===== src/rtl/delay_fifo_ctrl.sv =====
// rtl/delay_fifo_ctrl.sv - flush/pre-fill/run sequencer for a 1-bit pulse delay FIFO
module delay_fifo_ctrl #(
  parameter int MAX_DELAY    = 1024,
  parameter int DELAY_WIDTH  = $clog2(MAX_DELAY + 1),
  parameter int FLUSH_CYCLES = 4
) (
  input  logic                   clk,
  input  logic                   rst,
  input  logic                   enable,
  input  logic [DELAY_WIDTH-1:0] delay_cfg,
  input  logic                   cfg_load,
  input  logic                   clear_flags,
  input  logic                   fifo_full,
  input  logic                   fifo_empty,
  output logic                   fifo_rst,
  output logic                   fifo_wr_en,
  output logic                   fifo_rd_en,
  output logic                   running,
  output logic [1:0]             state_o,
  output logic                   overflow,
  output logic                   underflow
);

  typedef enum logic [1:0] {
    S_IDLE  = 2'd0,
    S_FLUSH = 2'd1,
    S_FILL  = 2'd2,
    S_RUN   = 2'd3
  } state_t;

  localparam logic [DELAY_WIDTH-1:0] LP_MAX_DELAY  = DELAY_WIDTH'(MAX_DELAY);
  localparam logic [DELAY_WIDTH-1:0] LP_FLUSH_LAST = DELAY_WIDTH'(FLUSH_CYCLES - 1);
  localparam logic [DELAY_WIDTH-1:0] LP_ONE        = DELAY_WIDTH'(1);

  state_t                 r_state;
  logic [DELAY_WIDTH-1:0] r_delay_q;
  logic [DELAY_WIDTH-1:0] r_fill_cnt;
  logic                   r_overflow;
  logic                   r_underflow;

  logic [DELAY_WIDTH-1:0] w_delay_clamped;
  logic [DELAY_WIDTH-1:0] w_fill_last;
  logic                   w_enter_flush;
  logic                   w_flag_clr;
  logic                   w_ovf_set;
  logic                   w_unf_set;
  logic                   w_wr_phase;

  // A zero delay is meaningless for a FIFO, so it is treated as one cycle
  always_comb begin
    w_delay_clamped = delay_cfg;
    if (delay_cfg == '0) begin
      w_delay_clamped = LP_ONE;
    end else if (delay_cfg > LP_MAX_DELAY) begin
      w_delay_clamped = LP_MAX_DELAY;
    end
  end

  assign w_fill_last   = r_delay_q - LP_ONE;
  assign w_wr_phase    = (r_state == S_FILL) || (r_state == S_RUN);
  // IDLE with enable, or a reload strobe in any active state, restarts the flush
  assign w_enter_flush = enable && ((r_state == S_IDLE) || cfg_load);
  assign w_flag_clr    = clear_flags || w_enter_flush;
  assign w_ovf_set     = w_wr_phase && fifo_full;
  assign w_unf_set     = (r_state == S_RUN) && fifo_empty;

  // Sequencer: IDLE -> FLUSH -> FILL -> RUN, with enable/cfg_load overrides
  always_ff @(posedge clk or posedge rst) begin
    if (rst) begin
      r_state    <= S_IDLE;
      r_delay_q  <= '0;
      r_fill_cnt <= '0;
    end else if (!enable) begin
      r_state    <= S_IDLE;
      r_fill_cnt <= '0;
    end else if (w_enter_flush) begin
      r_state    <= S_FLUSH;
      r_delay_q  <= w_delay_clamped;
      r_fill_cnt <= '0;
    end else begin
      case (r_state)
        S_FLUSH: begin
          if (r_fill_cnt == LP_FLUSH_LAST) begin
            r_state    <= S_FILL;
            r_fill_cnt <= '0;
          end else begin
            r_fill_cnt <= r_fill_cnt + LP_ONE;
          end
        end
        S_FILL: begin
          // Leaving on delay_q-1 keeps the counter below MAX_DELAY and gives delay_q writes
          if (r_fill_cnt == w_fill_last) begin
            r_state <= S_RUN;
          end else begin
            r_fill_cnt <= r_fill_cnt + LP_ONE;
          end
        end
        default: begin
          r_state <= r_state;
        end
      endcase
    end
  end

  // Sticky error flags; a new error in the same cycle as a clear keeps the flag set
  always_ff @(posedge clk or posedge rst) begin
    if (rst) begin
      r_overflow  <= 1'b0;
      r_underflow <= 1'b0;
    end else begin
      r_overflow  <= w_ovf_set || (r_overflow && !w_flag_clr);
      r_underflow <= w_unf_set || (r_underflow && !w_flag_clr);
    end
  end

  assign fifo_rst   = (r_state == S_IDLE) || (r_state == S_FLUSH);
  assign fifo_wr_en = w_wr_phase && !fifo_full;
  assign fifo_rd_en = (r_state == S_RUN) && !fifo_empty;
  assign running    = (r_state == S_RUN);
  assign state_o    = r_state;
  assign overflow   = r_overflow;
  assign underflow  = r_underflow;

endmodule


===== config.mk =====
export PLATFORM = ihp-sg13g2
export DESIGN_NAME = delay_fifo_ctrl
export DESIGN_NICKNAME = d
export VERILOG_FILES = /design/src/rtl/delay_fifo_ctrl.sv
export SDC_FILE = /design/constraint.sdc
export NUM_CORES = 1
export LEC_CHECK = 0
export BUFFER_PORTS_ARGS = -buffer_cell sg13g2_buf_2
export CORE_MARGIN = 25
export CORE_UTILIZATION = 57
export CTS_CLUSTER_DIAMETER = 120
export CTS_CLUSTER_SIZE = 6
export DETAILED_ROUTE_END_ITERATION = 6
export PLACE_DENSITY_LB_ADDON = 0.2
export SLEW_MARGIN = 25
export SYNTH_ARGS = -nofsm -noshare
export SYNTH_HDL_FRONTEND = slang
export SYNTH_SLANG_ARGS = --single-unit

===== constraint.sdc =====
create_clock -name clk -period 2 [get_ports clk]
set_clock_uncertainty 0.1 [all_clocks]
set_input_delay 0.1 -clock clk [delete_from_list [all_inputs] [get_ports clk]]
set_output_delay 0.1 -clock clk [all_outputs]
set_load 0.005 [all_outputs]

==> summary.txt, run 1 <==
Critical path
  • Max Fanout on Critical Path: 7
  • Reg2Reg Setup Slack: 0.28 ns
  • CP Launch Type: register
  • Worst EP required: 1.96 ns
  • CP cell instances: nor3_2, nand3_1, mux2_1, a221oi_1, a21o_2, or2_2, buf_1, o21ai_1
  • Slowest cell on the critical path: dfrbpq_1
  • Kind of cell adding the most delay to the critical path: simple AND/OR/NAND/NOR gates
  • Register-to-Register Path Depth: 8
  • Critical path class: reg2reg
  • CP max stage delay: ~0.23 ns
  • Crit path capture type: register
  • CP bufs+invs: 1
  • CP Depth: 8
  • WP data arrival: 1.68 ns

Power and ir drop
  • Cell-internal power: 898 uW
  • Pleak: 0.109 uW
  • Combinational Power Share: 12.6%
  • Share of power burned in registers: around 69%
  • Sw frac: 17.0%
  • Sw power: 184 uW
  • Max VDD drop: slightly below 3 mV
  • P per Cell Area: 311 nW/um^2
  • Clock network power share: 18.3%

Clock network
  • CTS root buffer: buf_4
  • CTS Sinks: 26
  • Clock slew at reported path FFs: 0.05 ns
  • CTS hold repair buffers: 10
  • Worst skew pair latency: approximately 0.19 ns
  • Htree depth: 2
  • CTS tree: done
  • Post_cts resized: 0
  • Postcts setup bufs: 0
  • CTS buffer count: 5
  • Clock buffer depth: 2

Synthesis
  • Dominant cell type by area after synthesis: dfrbpq_1
  • Synth Cell Area: between 3000 and 4000 sq um
  • Synth warn: 1
  • Sequential area share after synthesis: a little over two fifths
  • Top FF cell, synth: dfrbpq_1
  • Flops & latches, synth: 26
  • Post-synth net total: 219
  • Synth top area cells: dfrbpq_1 (42%), o21ai_1 (10%), nand2b_1 (4.8%), nand2_1 (4.1%), nor2_1 (3.4%)
  • Library cells used by synthesis: 33
  • Post-synth top area share: 42.2%
  • Syn Inst Count: 201
  • Syn Area/Cell: 15.0 sq um

STA
  • Max-slew violations: 0
  • Final setup viols: 0
  • FMAX: around 580 MHz
  • Setup TNS: 0 ns
  • Slew @ Worst Pin: approximately 0.36 ns
  • Minimum clock period: 1.72 ns
  • Pins over their fanout limit: 0
  • Slew headroom: 85.8%
  • RSZ-0062 raised after global routing: no
  • Final hold violations: 0
  • Fin crit share: around 86%

Floorplan
  • Core Box Area: 4900 sq um
  • Io pins: 26
  • Die Wd: 123 um
  • Starting Density: between 60% and 70%
  • Rows: 18
  • Die area: 15,100 sq um
  • Die H: 123 um
  • Tap cells: 0

Final layout
  • # nets final: 265
  • ANT cells: 0
  • Share of layout cells above drive strength 1: 14.2%
  • Layout fillers: 230
  • Multi-input gate area: 1610 sq um
  • Area growth syn-to-layout: 15.5%
  • Commonest non-fill, non-tap cells in the layout: o21ai_1 (34), dfrbpq_1 (26), buf_2 (25), nand2_1 (17), nand2b_1 (16)
  • Most common cell after layout, fill and taps aside: o21ai_1
  • Post-Layout Cell Count: 247
  • FF/Latch Area: around 1300 sq um

Status
  • Status: completed

GRT
  • Vias in the first global route: 1,463
  • Gr usage total: 4.94%
  • First-pass GRT wire length: 8890 um
  • Initial antenna violation count: 0
  • Largest net degree at the start of global routing: 9
  • Total gr overflow: 0

Job
  • Max-cap viol count: 0

Placed design
  • Final GP Congestion: around 0.5
  • Inst Count DP: 230
  • IO buf count: 25
  • Dpl hpwl: 4190 um

Route
  • DR vias/cell: between 5 and 6
  • Routed wire length per instance: between 20 and 25 um
  • # DRC: 0
  • Post-route antenna net violation count: 0
  • Routed wire length: approximately 5200 um
  • Iter 0 DRT Violations: a little over 100
  • Vias: 1,463
  • Number of iterations in the first detailed-routing pass: 4

Worst hold path
  • Hold path cells: 3
  • HP Class: in2reg
[tightest hold or removal path, stage by stage]
cell,delay (ns)
buf_2,0.06
a22oi_1,0.08
inv_1,0.04
[registers in the layout, summed over array words and instances (netlist names)]
signal / count
state_o: 2
r_fill_cnt: 11
overflow: 1
r_delay_q: 11
underflow: 1
[path summary, 6_finish.rpt]
check | startpoint | end
setup / recovery | r_delay_q[1] | r_fill_cnt[0]
hold / removal | fifo_empty | underflow
setup reg to reg | r_delay_q[1] | r_fill_cnt[0]
hold reg to reg | r_fill_cnt[9] | r_fill_cnt[10]
max in group asynchronous | rst | r_fill_cnt[1]
min in group asynchronous | rst | r_delay_q[10]
[power by group through the flow]
stage          clock network (uW)  registers [uW]  logic, uW
2_1_floorplan                   0             752       94.8
5_1_grt                       221             750        152
4_1_cts                       203             748        135
6_report                      198             748        136
3_5_place_dp                    0             757        123
3_3_place_gp                    0             755        117
[per-layer routing]
layer   track usage, %  vias up  wire (um)
Metal4               0        0        104
Metal1               -      815          -
Metal2            13.3      620       3110
Metal5               0        -          0
Metal3            7.18       28       2020
[cell usage after synthesis (5+ instances only)]
| library cell | number |
|---|---|
| a21oi_1 | 6 |
| buf_1 | 5 |
| dfrbpq_1 | 26 |
| inv_1 | 8 |
| nand2_1 | 17 |
| nand2b_1 | 16 |
| nand3_1 | 5 |
| nand3b_1 | 6 |
| nor2_1 | 14 |
| nor2b_1 | 7 |
| nor3_1 | 8 |
| o21ai_1 | 34 |
| or3_1 | 5 |
| xnor2_1 | 5 |
[layout make-up]
cell class,count,share of cell area [%]
Inverter,8,1.25
Sequential cell,26,36.5
Clock inverter,2,0.312
Multi-Input combinational cell,159,46.1
Clock buffer,5,2.08
Timing Repair Buffer,47,13.7
[cell families after synthesis]
| group | synth area share (%) |
|---|---|
| AOI/OAI and AO/OA | 15.8 |
| xor gates and xnor gates | 4.33 |
| buffers and inverters | 4.51 |
| DFF | 42.2 |
| muxes | 3.07 |
| and+or+nand+nor | 30.1 |
[metrics by stage]
| step | hold slack (ns) | instance area, sq um | worst slack (ns) | power (uW) | util (%) |
|---|---|---|---|---|---|
| after floorplan | 0.0817 | 3020 | 0.527 | 847 | - |
| after global placement | 0.159 | 3240 | 0.386 | 872 | 66.1 |
| after detailed placement | 0.170 | 3240 | 0.303 | 880 | 66.1 |
| after CTS | 0.0191 | 3490 | 0.283 | 1090 | 71.1 |
| after global routing | 0.0247 | 3490 | 0.0747 | 1120 | 71.1 |
| final | 0.0214 | 3490 | 0.276 | 1080 | 71.1 |
Note: power is estimated with default switching activity, not from simulation.
==> run 2, diff against run 1 <==
--- a/config.mk
+++ b/config.mk
@@ -7,7 +7,8 @@
 export LEC_CHECK = 0
 export BUFFER_PORTS_ARGS = -buffer_cell sg13g2_buf_2
 export CORE_MARGIN = 25
-export CORE_UTILIZATION = 57
+export CORE_UTILIZATION = 59
+export CTS_BUF_LIST = sg13g2_buf_2 sg13g2_buf_4 sg13g2_buf_8
 export CTS_CLUSTER_DIAMETER = 120
 export CTS_CLUSTER_SIZE = 6
 export DETAILED_ROUTE_END_ITERATION = 6
==> summary.txt, run 2 (same netlist as run 1, synthesis figures left out) <==
STA
  • Fin crit share: 86.0% (was 86.2%)
  • RSZ-0062 raised after global routing: no (unchanged)
  • Final setup viols: 0 (unchanged)
  • Slew headroom: 82.5% (was 85.8%)
  • Slew @ Worst Pin: 0.438 ns (was 0.357 ns)
  • Pins over their fanout limit: 0 (unchanged)
  • Setup TNS: 0 ns (unchanged)
  • Max-slew violations: 0 (unchanged)
  • Minimum clock period: 1.72 ns (about the same)
  • Final hold violations: 0 (unchanged)
  • FMAX: 582 MHz (was 580 MHz)

Final layout
  • Layout fillers: 226 (was 230)
  • ANT cells: 0 (unchanged)
  • Fin area: 3490 sq um (unchanged)
  • Multi-input gate area: 1610 sq um (unchanged)
  • Post-Layout Cell Count: 247 (unchanged)
  • Area growth syn-to-layout: 15.5% (unchanged)
  • Share of layout cells above drive strength 1: 14.2% (unchanged)
  • # nets final: 265 (unchanged)
  • Commonest non-fill, non-tap cells in the layout: o21ai_1 (34), dfrbpq_1 (26), buf_2 (25), nand2_1 (17), nand2b_1 (16) (unchanged)
  • Most common cell after layout, fill and taps aside: o21ai_1 (unchanged)
  • FF/Latch Area: 1270 sq um (unchanged)

Critical path
  • R2R Path Start: r_delay_q[0] (was r_delay_q[1])
  • CP max stage delay: 0.22 ns (was 0.23 ns)
  • CP bufs+invs: 1 (unchanged)
  • Slowest cell on the critical path: dfrbpq_1 (unchanged)
  • Crit path capture type: register (unchanged)
  • Worst EP required: 1.96 ns (about the same)
  • Critical path class: reg2reg (unchanged)
  • CP Launch Type: register (unchanged)
  • WP data arrival: 1.68 ns (about the same)
  • Max Fanout on Critical Path: 8 (was 7)
  • CP cell instances: nor3_2, nand3_1, mux2_1, a221oi_1, a21o_2, or2_2, buf_1, o21ai_1 (unchanged)
  • Kind of cell adding the most delay to the critical path: simple AND/OR/NAND/NOR gates (unchanged)
  • CP Launch Point: r_delay_q[0] (was r_delay_q[1])

GRT
  • Gr usage total: 5.51% (was 4.94%)
  • Initial antenna violation count: 0 (unchanged)
  • Total gr overflow: 0 (unchanged)
  • First-pass GRT wire length: 9000 um (was 8890 um)
  • Vias in the first global route: 1,504 (was 1,463)
  • Largest net degree at the start of global routing: 9 (unchanged)

Power and ir drop
  • Sw frac: 17.1% (was 17.0%)
  • Share of power burned in registers: 69.0% (was 69.1%)
  • P per Cell Area: 311 nW/um^2 (about the same)
  • Power consumption: 1080 uW (about the same)
  • Max VDD drop: 2.76 mV (was 2.93 mV)
  • Pleak: 0.105 uW (was 0.109 uW)
  • Clock network power share: 18.4% (was 18.3%)
  • Sw power: 185 uW (was 184 uW)
  • Combinational Power Share: 12.7% (was 12.6%)
  • Cell-internal power: 899 uW (was 898 uW)

Placed design
  • Inst Count DP: 230 (unchanged)
  • IO buf count: 25 (unchanged)
  • Post-place instance area: 3240 sq um (unchanged)
  • Dpl hpwl: 4310 um (was 4190 um)
  • Final GP Congestion: 0.497 (unchanged)

Clock network
  • CTS Sinks: 26 (unchanged)
  • Htree depth: 2 (unchanged)
  • CTS buffer count: 5 (unchanged)
  • CTS root buffer: buf_4 (unchanged)
  • Postcts setup bufs: 0 (unchanged)
  • CTS hold repair buffers: 10 (unchanged)
  • CTS tree: done (unchanged)
  • Clock slew at reported path FFs: 0.05 ns (about the same)
  • Clock buffer depth: 2 (unchanged)
  • Post_cts resized: 0 (unchanged)
  • Worst skew pair latency: 0.20 ns (was 0.19 ns)

Route
  • Number of iterations in the first detailed-routing pass: 4 (unchanged)
  • Vias: 1,526 (was 1,463)
  • # DRC: 0 (unchanged)
  • DR vias/cell: 6.18 (was 5.92)
  • Post-route antenna net violation count: 0 (unchanged)
  • Routed wire length per instance: 22.2 um (was 21.2 um)
  • Routed wire length: 5480 um (was 5240 um)
  • Iter 0 DRT Violations: 131 (was 103)

Floorplan
  • Io pins: 26 (unchanged)
  • Starting Density: 62.4% (was 61.6%)
  • Die H: 122 um (was 123 um)
  • Core Box Area: 4830 sq um (was 4900 sq um)
  • Tap cells: 0 (unchanged)
  • Die Wd: 122 um (was 123 um)
  • Rows: 18 (unchanged)
  • Die area: 14,800 sq um (was 15,100 sq um)

Job
  • Max-cap viol count: 0 (unchanged)

Worst hold path
  • Hold path startpoint: fifo_full (was fifo_empty)
  • HP Class: in2reg (unchanged)

Status
  • Status: completed (unchanged)
## run 2: cell counts in the layout (fill, tap and decap cells not counted)
No cell type changed its count.
## run 2: area by class of cell
type | instances | area share [%]
clock inverters | 2 | 0.312
inverters | 8 | 1.25
repair buffers | 47 | 13.7
clock buffers | 5 | 2.08
multi-input cells | 159 | 46.1
flip-flops and latches | 26 | 36.5
## run 2: metrics by stage
| stage | setup WS, ns | utilization [%] | hold WS, ns |
|---|---|---|---|
| final | 0.281 | 72.1 | 0.0185 |
| after global placement | 0.380 | 67.0 | 0.159 |
| after CTS | 0.281 | 72.1 | 0.0112 |
| after floorplan | 0.527 | - | 0.0817 |
| after detailed placement | 0.303 | 67.0 | 0.174 |
| after global routing | 0.120 | 72.1 | 0.0115 |
## run 2: worst paths after layout
check,endpoint,slack [ns],cells past startpoint
max in group asynchronous,r_fill_cnt[1],1.21,4
min in group asynchronous,r_delay_q[9],0.06,2
worst min register to register,r_delay_q[6],0.22,2
worst min-delay path,overflow,0.02,3
worst max-delay path,r_fill_cnt[3],0.28,8
worst max register to register,r_fill_cnt[3],0.28,8
## run 2: power groups by stage
stage | clock (uW) | combinational (uW) | sequential [uW]
CTS | 205 | 135 | 748
global placement | 0 | 117 | 755
global route | 227 | 152 | 750
detailed placement | 0 | 123 | 757
floorplan | 0 | 94.8 | 752
finish | 199 | 137 | 748
## run 2: worst register-to-register path, stage by stage, from the launching register on
cell and delay (ns):
dfrbpq_1 0.22, nor3_2 0.21, nand3_1 0.19, mux2_1 0.19, a221oi_1 0.07, a21o_2 0.18
or2_2 0.16, buf_1 0.15, o21ai_1 0.12
## run 2: routing by layer
layer | wire length (um) | vias to the layer above | GRT usage [%] | part of all wire, %
Metal2 | 3130 | 661 | 14.9 | 57
Metal5 | 0 | - | 0 | 0
Metal4 | 187 | 0 | 0 | 3.4
Metal3 | 2160 | 47 | 7.96 | 39
Metal1 | - | 818 | - | -
